File: config.mk
export PLATFORM = ihp-sg13g2
export DESIGN_NAME = cache_write_buffer
export DESIGN_NICKNAME = d
export VERILOG_FILES = /design/src/rtl/cache_pkg.sv /design/src/rtl/wb_fifo.sv /design/src/rtl/cache_write_buffer.sv
export SDC_FILE = /design/constraint.sdc
export NUM_CORES = 1
export LEC_CHECK = 0
export ABC_AREA = 0
export BUFFER_PORTS_ARGS = -buffer_cell sg13g2_buf_2
export CORE_MARGIN = 35
export CORE_UTILIZATION = 60
export CTS_BUF_LIST = sg13g2_buf_4 sg13g2_buf_8
export CTS_CLUSTER_SIZE = 6
export DETAILED_ROUTE_END_ITERATION = 6
export GPL_TIMING_DRIVEN = 0
export PLACE_DENSITY = 0.85
export REMOVE_ABC_BUFFERS = 1
export SLEW_MARGIN = 30
export SYNTH_ARGS = -nofsm -noshare
export SYNTH_HDL_FRONTEND = slang
export SYNTH_SLANG_ARGS = --single-unit
File: constraint.sdc
create_clock -name clk -period 3.6 [get_ports clk]
set_input_delay 0.36 -clock clk [delete_from_list [all_inputs] [get_ports clk]]
set_output_delay 0.36 -clock clk [all_outputs]
set_load 0.01 [all_outputs]
File: src/rtl/cache_pkg.sv
// Types and default widths shared by the cache and its write buffer.
package cache_pkg;

  localparam int CACHE_ADDR_W = 10;
  localparam int CACHE_DATA_W = 32;

  typedef enum logic {
    IDLE  = 1'b0,
    WRITE = 1'b1
  } drain_state_t;

  typedef struct packed {
    logic                    valid;
    logic [CACHE_ADDR_W-1:0] addr;
    logic [CACHE_DATA_W-1:0] data;
  } wb_entry_t;

endpackage

File: src/rtl/wb_fifo.sv
// In-order store queue with same-address merge; pushes and merges land at the clock edge.
// Full is count-based: the owner must gate push_vld with !full, and a full queue takes no merge either.
module wb_fifo
  import cache_pkg::*;
#(
  parameter int DEPTH  = 4,
  parameter int ADDR_W = CACHE_ADDR_W,
  parameter int DATA_W = CACHE_DATA_W,
  localparam int PW    = $clog2(DEPTH),
  localparam int CW    = PW + 1
) (
  input  logic              clk,
  input  logic              RST,
  input  logic              push_vld,
  input  logic [ADDR_W-1:0] push_addr,
  input  logic [DATA_W-1:0] push_data,
  input  logic              head_busy,
  input  logic              pop,
  input  logic              peek_next,
  output logic [ADDR_W-1:0] peek_addr,
  output logic [DATA_W-1:0] peek_data,
  output logic [CW-1:0]     count,
  output logic              full
);

  logic [DEPTH-1:0]  valid_q;
  logic [ADDR_W-1:0] addr_q [DEPTH];
  logic [DATA_W-1:0] data_q [DEPTH];
  logic [PW-1:0]     head_q;
  logic [PW-1:0]     tail_q;
  logic [CW-1:0]     count_q;
  logic              hit;
  logic [PW-1:0]     hit_idx;
  logic [PW-1:0]     peek_idx;
  logic              push_new;

  // Walk oldest to youngest so the last match wins; the head is skipped once memory owns it.
  always_comb begin
    hit     = 1'b0;
    hit_idx = '0;
    for (int i = 0; i < DEPTH; i++) begin
      if (valid_q[head_q + PW'(i)] && (addr_q[head_q + PW'(i)] == push_addr) &&
          !(head_busy && (i == 0))) begin
        hit     = 1'b1;
        hit_idx = head_q + PW'(i);
      end
    end
  end

  assign push_new = push_vld && !hit;
  assign peek_idx = peek_next ? head_q + PW'(1) : head_q;
  assign peek_addr = addr_q[peek_idx];
  // A merge into the entry being loaded this edge must reach memory with the new data.
  assign peek_data = (push_vld && hit && (hit_idx == peek_idx)) ? push_data : data_q[peek_idx];

  always_ff @(posedge clk or negedge RST) begin
    if (!RST) begin
      head_q  <= '0;
      tail_q  <= '0;
      count_q <= '0;
      valid_q <= '0;
      for (int i = 0; i < DEPTH; i++) begin
        addr_q[i] <= '0;
        data_q[i] <= '0;
      end
    end else begin
      if (push_new) begin
        valid_q[tail_q] <= 1'b1;
        addr_q[tail_q]  <= push_addr;
        data_q[tail_q]  <= push_data;
        tail_q          <= tail_q + PW'(1);
      end else if (push_vld) begin
        data_q[hit_idx] <= push_data;
      end
      if (pop) begin
        valid_q[head_q] <= 1'b0;
        head_q          <= head_q + PW'(1);
      end
      case ({push_new, pop})
        2'b10:   count_q <= count_q + CW'(1);
        2'b01:   count_q <= count_q - CW'(1);
        default: ;
      endcase
    end
  end

  assign count = count_q;
  assign full  = (count_q == CW'(DEPTH));

endmodule

File: src/rtl/cache_write_buffer.sv
// Absorbs cache word stores and drains them to memory in order, one write per mem_ready pulse.
// First strobe one cycle after the store edge; wr_ready drops while the queue is full.
module cache_write_buffer
  import cache_pkg::*;
#(
  parameter int DEPTH  = 4,
  parameter int ADDR_W = CACHE_ADDR_W,
  parameter int DATA_W = CACHE_DATA_W
) (
  input  logic              clk,
  input  logic              RST,
  input  logic              wr_req,
  input  logic [ADDR_W-1:0] wr_addr,
  input  logic [DATA_W-1:0] wr_data,
  output logic              wr_ready,
  input  logic              fill_req,
  output logic              empty,
  output logic              mem_we,
  output logic [ADDR_W-1:0] mem_addr,
  output logic [DATA_W-1:0] mem_wdata,
  input  logic              mem_ready
);

  localparam int CW = $clog2(DEPTH) + 1;

  drain_state_t      state_q;
  drain_state_t      state_nxt;
  logic [CW-1:0]     count;
  logic              full;
  logic              push_vld;
  logic              pop;
  logic              load;
  logic              load_next;
  logic              head_busy;
  logic [ADDR_W-1:0] peek_addr;
  logic [DATA_W-1:0] peek_data;

  assign wr_ready = !full;
  assign push_vld = wr_req && wr_ready;

  wb_fifo #(
    .DEPTH (DEPTH),
    .ADDR_W(ADDR_W),
    .DATA_W(DATA_W)
  ) u_fifo (
    .clk      (clk),
    .RST      (RST),
    .push_vld (push_vld),
    .push_addr(wr_addr),
    .push_data(wr_data),
    .head_busy(head_busy),
    .pop      (pop),
    .peek_next(load_next),
    .peek_addr(peek_addr),
    .peek_data(peek_data),
    .count    (count),
    .full     (full)
  );

  always_ff @(posedge clk or negedge RST) begin
    if (!RST) state_q <= IDLE;
    else      state_q <= state_nxt;
  end

  // "Remaining" counts only entries already queued; a store pushed on the last ack drains via IDLE.
  always_comb begin
    state_nxt = state_q;
    load      = 1'b0;
    load_next = 1'b0;
    unique case (state_q)
      IDLE: begin
        if (count != '0) begin
          state_nxt = WRITE;
          load      = 1'b1;
        end
      end
      WRITE: begin
        if (mem_ready) begin
          if (count > CW'(1)) begin
            load      = 1'b1;
            load_next = 1'b1;
          end else begin
            state_nxt = IDLE;
          end
        end
      end
    endcase
  end

  always_comb begin
    head_busy = (state_q == WRITE);
    mem_we    = (state_q == WRITE);
    pop       = (state_q == WRITE) && mem_ready;
    empty     = (count == '0) && (state_q == IDLE);
  end

  always_ff @(posedge clk or negedge RST) begin
    if (!RST) begin
      mem_addr  <= '0;
      mem_wdata <= '0;
    end else if (load) begin
      mem_addr  <= peek_addr;
      mem_wdata <= peek_data;
    end
  end

  a_no_store_during_fill: assert property (@(posedge clk) disable iff (!RST) !(fill_req && wr_req));

endmodule
==> results of run 1 <==
## routing by layer
metal,track usage,vias to the layer above
Metal5,0,-
Metal4,0.00382,0
Metal3,0.138,323
Metal2,0.221,4420
Metal1,-,4335
## area by class of cell
type	count	area, µm²
Inverter	16	88.9
Multi-Input combinational cell	678	9920
Sequential cell	222	10900
Fill cell	1537	11400
Clock buffer	49	1160
Timing Repair Buffer	253	2030
## timing repair
item	in CTS	in global routing
setup endpoints to repair	16	39
hold buffers	0	0
setup buffers	3	4
gates resized for setup	0	5
pin swaps	1	1
## flip-flops by register name, summed over array words and instances, names as in the netlist
name	cells
u_fifo.data_q	128
u_fifo.addr_q	40
mem_wdata	32
mem_addr	10
u_fifo.valid_q	4
u_fifo.count	3
u_fifo.head_q	2
u_fifo.tail_q	2
mem_we	1
## worst max-delay path, cell delays in order (launching register included)
cell and delay, ns:
dfrbpq_1 0.17, buf_1 0.14, buf_1 0.24, buf_1 0.23
inv_1 0.06, buf_1 0.15, buf_1 0.20, nor4_1 0.23
a22oi_1 0.21, or3_1 0.18, a21o_1 0.12, a221oi_1 0.13
buf_2 0.12, buf_1 0.11, nand2_2 0.07, a21oi_2 0.13
buf_1 0.28, buf_1 0.32, mux2_1 0.23
## kinds of logic after synthesis
group / count (synthesis) / synth area share
AO/OA/AOI/OAI: 67 / 0.0320
XOR/XNOR: 55 / 0.0362
buffers and inverters: 111 / 0.0567
flip-flops: 222 / 0.493
multiplexers: 256 / 0.249
AND/OR/NAND/NOR: 300 / 0.133
## worst max-delay path by stage
stage	start	endpoint	slack, ns	cells past startpoint
after floorplan	u_fifo.head_q[1]$_DFFE_PN0P_	mem_wdata[30]$_DFFE_PN0P_	-1.34	4
after CTS	u_fifo.head_q[0]$_DFFE_PN0P_	u_fifo.data_q[15]$_DFFE_PN0P_	0.07	18
after global routing	u_fifo.head_q[0]$_DFFE_PN0P_	u_fifo.data_q[49]$_DFFE_PN0P_	0.01	17
final	u_fifo.head_q[0]$_DFFE_PN0P_	u_fifo.data_q[39]$_DFFE_PN0P_	0.15	18
after global placement	u_fifo.head_q[1]$_DFFE_PN0P_	mem_wdata[10]$_DFFE_PN0P_	-3.93	4
after detailed placement	u_fifo.head_q[0]$_DFFE_PN0P_	u_fifo.data_q[27]$_DFFE_PN0P_	-0.11	17
## cell usage in the layout (no fill, tap or decap), types with 22 or more instances in the layout
cell type	count
mux2_1	213
xnor2_1	41
nand4_1	71
buf_2	97
nor2_1	22
buf_1	155
dfrbpq_1	222
nand2_1	61
buf_8	50
o21ai_1	25
nand3b_1	37
mux4_1	42
nand3_1	41
## stage by stage
stage	std cells	util	cell area [µm²]	worst slack, ns
after global placement	1006	0.612	21700	-3.93
after CTS	1214	0.677	24000	0.0743
after global routing	1218	0.678	24100	0.0128
after floorplan	916	-	20900	-1.34
after detailed placement	1162	0.644	22800	-0.114
final	1218	0.678	24100	0.146
## power by group
group | internal [µW] | switching [µW]
Sequential | 5120 | 538
Combinational | 2750 | 2380
Clock | 999 | 680
==> flow_summary.yaml, run 1 <==
synth:
  synth.distinct_cells: 37
  yosysWarnings: 1
  yosysSeqAreaShare: 0.493
  syn_area_um2: 22000
  netlist_instances: 1011
  synth_common_cells: "dfrbpq_1 (222), mux2_1 (213), nand4_1 (71), nand2_1 (61), buf_1 (51)"
  synth_seq_cells: 222
  post_synth.cell_area_avg_um2: 21.8
  yosys.area.top_type: "dfrbpq_1"
  synth_flop_cell: "dfrbpq_1"
  yosys.area.top_type_share: 0.493
  ys_top_cells_by_area: "dfrbpq_1 (49%), mux2_1 (18%), mux4_1 (7.3%), nand4_1 (3.5%), xnor2_1 (2.7%)"
  yosysMostFrequentCell: "dfrbpq_1"
global_route:
  grt_pass1_vias: 9307
  overflow: 0
  antenna_found_initial: 0
  track_usage: 0.0886
  grt_pass1_wl_um: 70900
  grt_max_degree: 9
route:
  topRoutingLayerUsed: "Metal4"
  drt_first_pass_iters: 5
  wire_per_inst_um: 38.9
  dr_wl_metal4_um: 2330
  finalWirelength_um: 47400
  wl_metal3_um: 20700
  ant_nets: 0
  via_per_inst: 7.45
  vias: 9078
  dr.first_iter.drc_count: 639
  wl_metal2_um: 24400
  drc: 0
run:
  drv_cap: 0
layout:
  final_nets: 1264
  syn_to_final_growth_pct: 9.18
  diodes: 0
  drive_above_1_share: 0.129
clocking:
  clock-root-buffer: "buf_8"
  clk_pin_slew_ns: 0.03
  numCtsBuffers: 46
  clk_latency_ns: 0.29
  htreeDepth: 3
  cts_tree: "built"
  cts_num_sinks: 222
  clk_path_buf_depth: 3
sta:
  min_period_ns: 3.45
  relSlewSlack: 0.797
  fin_crit_sh: 0.959
  finalMaxSlewViolations: 0
  worst_pin_slew_ns: 0.510
  clock_skew_ns: 0.0128
  holdWs_ns: 0.299
  hold_violations: 0
  drv_fanout: 0
  setup_viol: 0
  fmax_ghz: 0.290
  tns_ns: 0
  rsz0062_at_grt: "false"
floorplanning:
  num_tap_cells: 0
  start_util: 0.621
  die-area_um2: 68500
  die_x_um: 262
  rows: 49
  num_io_pins: 92
  dieHeight_um: 262
  core_area_um2: 35500
critical_path:
  timing.rr.start: "u_fifo.head_q[0]$_DFFE_PN0P_"
  reg2regPathDepth: 18
  path_max_fanout: 8
  worstSetupStartpointType: "flip-flop"
  cp.required_ns: 3.76
  critPathCaptureType: "flip-flop"
  reg2reg_slack_ns: 0.15
  timing.rr.end: "u_fifo.data_q[39]$_DFFE_PN0P_"
  arrival_ns: 3.61
  critPathKind: "flip-flop to flip-flop"
pwr:
  power_density_nw_per_um2: 518
  cellLeakagePower_uw: 0.887
  ir_worst_vdd_mv: 8.79
  power.total_uw: 12500
worst_hold_path:
  whs_path_depth: 2
  hold_path.startpoint: "wr_addr[6]"
  hp-class: "input pin to flip-flop"
  hold_end: "u_fifo.addr_q[6]$_DFFE_PN0P_"
outcome:
  status: "complete, no violations"
placed_design:
  io_buffer_count: 90
  place.gp.congestion: 0.496
  hpwl_um: 35700
Power figures use the tool's default switching activity.
==> run 2: changes to the inputs <==
--- a/config.mk
+++ b/config.mk
@@ -6,13 +6,12 @@
 export NUM_CORES = 1
 export LEC_CHECK = 0
 export ABC_AREA = 0
-export BUFFER_PORTS_ARGS = -buffer_cell sg13g2_buf_2
+export BUFFER_PORTS_ARGS = -buffer_cell sg13g2_buf_1
 export CORE_MARGIN = 35
 export CORE_UTILIZATION = 60
 export CTS_BUF_LIST = sg13g2_buf_4 sg13g2_buf_8
 export CTS_CLUSTER_SIZE = 6
 export DETAILED_ROUTE_END_ITERATION = 6
-export GPL_TIMING_DRIVEN = 0
 export PLACE_DENSITY = 0.85
 export REMOVE_ABC_BUFFERS = 1
 export SLEW_MARGIN = 30
==> run 2 against run 1 <==
Compared with the run above: sequential share of layout area up 0.66 points; register-to-register slack better by 0.29 ns; largest cell class unchanged; largest power group unchanged; routed wire length down 11%; final area down 1.4%; sequential power about the same; clock skew up 0.00082 ns; first-iteration DRC count down 0.16%.
==> flow_summary.yaml, run 2 (synthesis results as in run 1) <==
layout:
  drive_above_1_share: 0.0561
  syn_to_final_growth_pct: 7.61
  diodes: 0
  reg_top3: "u_fifo.data_q: 128 flops, u_fifo.addr_q: 40 flops, mem_wdata: 32 flops"
  register_area_um2: 10900
  fillers: 1529
  layout_commonest_cell: "dfrbpq_1"
  final_cell_mix: "dfrbpq_1 (222), buf_1 (221), mux2_1 (213)"
  largest_reg_flops: 128
  multi_input_area_um2: 9920
  regMostFlops: "u_fifo.data_q"
  final_nets: 1240
critical_path:
  worstSetupStartpointType: "flip-flop"
  cpMaxStageDelayCell: "a221oi_1"
  critPathCaptureType: "flip-flop"
  cp_num_buf_inv: 4
  arrival_ns: 3.31
  max_stage_delay_ns: 0.37
  cp_top_family: "buffers and inverters"
  crit_top_cell: "buf_1"
  path_max_fanout: 8
  critPathKind: "flip-flop to flip-flop"
  cp.required_ns: 3.75
  path_cells: "buf_1, buf_1, mux2_1, xor2_1, nand3b_1, a221oi_1, nand3_1, mux2_1, a221oi_1, xor2_1, buf_1, buf_1, nand4_1, nand4_1"
clocking:
  cts_resized: 0
  clk_latency_ns: 0.28
  post-cts-setup-buffer-count: 0
  numCtsBuffers: 46
  clock-root-buffer: "buf_8"
  cts_tree: "built"
  clk_pin_slew_ns: 0.03
  htreeDepth: 3
  cts_num_sinks: 222
  hold_buffers: 0
  clk_path_buf_depth: 3
global_route:
  grt_use_metal2: 0.202
  use_metal3: 0.122
  track_usage: 0.0794
  overflow: 0
  grt_pass1_vias: 8957
  antenna_found_initial: 0
  grt_max_degree: 9
  grt_pass1_wl_um: 65100
  metal4_usage: 0.00185
  grt_busiest_layer: "Metal2"
placed_design:
  place_ws_ns: 0.555
  place.gp.congestion: 0.501
  hpwl_um: 31700
  io_buffer_count: 90
pwr:
  ir_worst_vdd_mv: 11.3
  power_density_nw_per_um2: 516
  cellLeakagePower_uw: 0.910
  power.total_uw: 12200
floorplanning:
  core_area_um2: 35500
  die-area_um2: 68500
  num_io_pins: 92
  rows: 49
  num_tap_cells: 0
  dieHeight_um: 262
  die_x_um: 262
  start_util: 0.621
sta:
  worst_pin_slew_ns: 0.586
  worst_slack_ns: 0.438
  setup_viol: 0
  min_period_ns: 3.16
  holdWs_ns: 0.307
  finalMaxSlewViolations: 0
  hold_violations: 0
  fmax_ghz: 0.316
  rsz0062_at_grt: "false"
  drv_fanout: 0
  relSlewSlack: 0.766
  clock_skew_ns: 0.0136
  fin_crit_sh: 0.878
route:
  drc: 0
  drt_first_pass_iters: 4
  wire_per_inst_um: 35.3
  ant_nets: 0
  vias: 8632
  finalWirelength_um: 42200
  dr.first_iter.drc_count: 638
  via_per_inst: 7.23
outcome:
  status: "complete, no violations"
run:
  drv_cap: 0
worst_hold_path:
  hp-class: "flip-flop to flip-flop"
-- run 2: metal layers --
layer	routed length [µm]	part of all wire
Metal2	22700	0.54
Metal3	18200	0.43
Metal4	1300	0.031
Metal5	0	0
-- run 2: area by class of cell --
class                   count  share of cell area
flip-flops and latches    222               0.459
repair buffers            229              0.0709
inverters                  16             0.00375
multi-input cells         678               0.418
clock buffers              49              0.0487
-- run 2: where the power goes --
| part | total, µW | switching (µW) | internal [µW] |
|---|---|---|---|
| Combinational | 4890 | 2220 | 2680 |
| Sequential | 5680 | 567 | 5120 |
| Clock | 1660 | 664 | 999 |
-- run 2: worst reg2reg max path: cells and delay by family, from the launching register on --
family / cells / stage delay, ns
buffers and inverters: 4 / 0.90
AO/OA/AOI/OAI: 2 / 0.62
AND/OR/NAND/NOR: 4 / 0.55
XOR/XNOR: 2 / 0.34
multiplexers: 2 / 0.33
flip-flops: 1 / 0.29
-- run 2: worst paths after layout --
check                                                end  cells after the start  slack, ns                    startpoint
setup / recovery               mem_wdata[20]$_DFFE_PN0P_                     14       0.44  u_fifo.head_q[1]$_DFFE_PN0P_
hold / removal                   mem_addr[1]$_DFFE_PN0P_                      2       0.31       mem_addr[1]$_DFFE_PN0P_
setup reg to reg               mem_wdata[20]$_DFFE_PN0P_                     14       0.44  u_fifo.head_q[1]$_DFFE_PN0P_
hold reg to reg                  mem_addr[1]$_DFFE_PN0P_                      2       0.31       mem_addr[1]$_DFFE_PN0P_
max in group asynchronous  u_fifo.data_q[91]$_DFFE_PN0P_                      6       2.14                           RST
min in group asynchronous  u_fifo.addr_q[34]$_DFFE_PN0P_                      1       0.42                           RST
-- run 2: through the flow --
| step | TNS [ns] | instance area (µm²) | instances | utilization |
|---|---|---|---|---|
| after detailed placement | 0 | 22600 | 1145 | 0.636 |
| final | 0 | 23700 | 1194 | 0.669 |
| after global placement | 0 | 22600 | 1145 | 0.636 |
| after floorplan | -61.15 | 20900 | 916 | - |
| after CTS | 0 | 23700 | 1194 | 0.669 |
| after global routing | 0 | 23700 | 1194 | 0.669 |
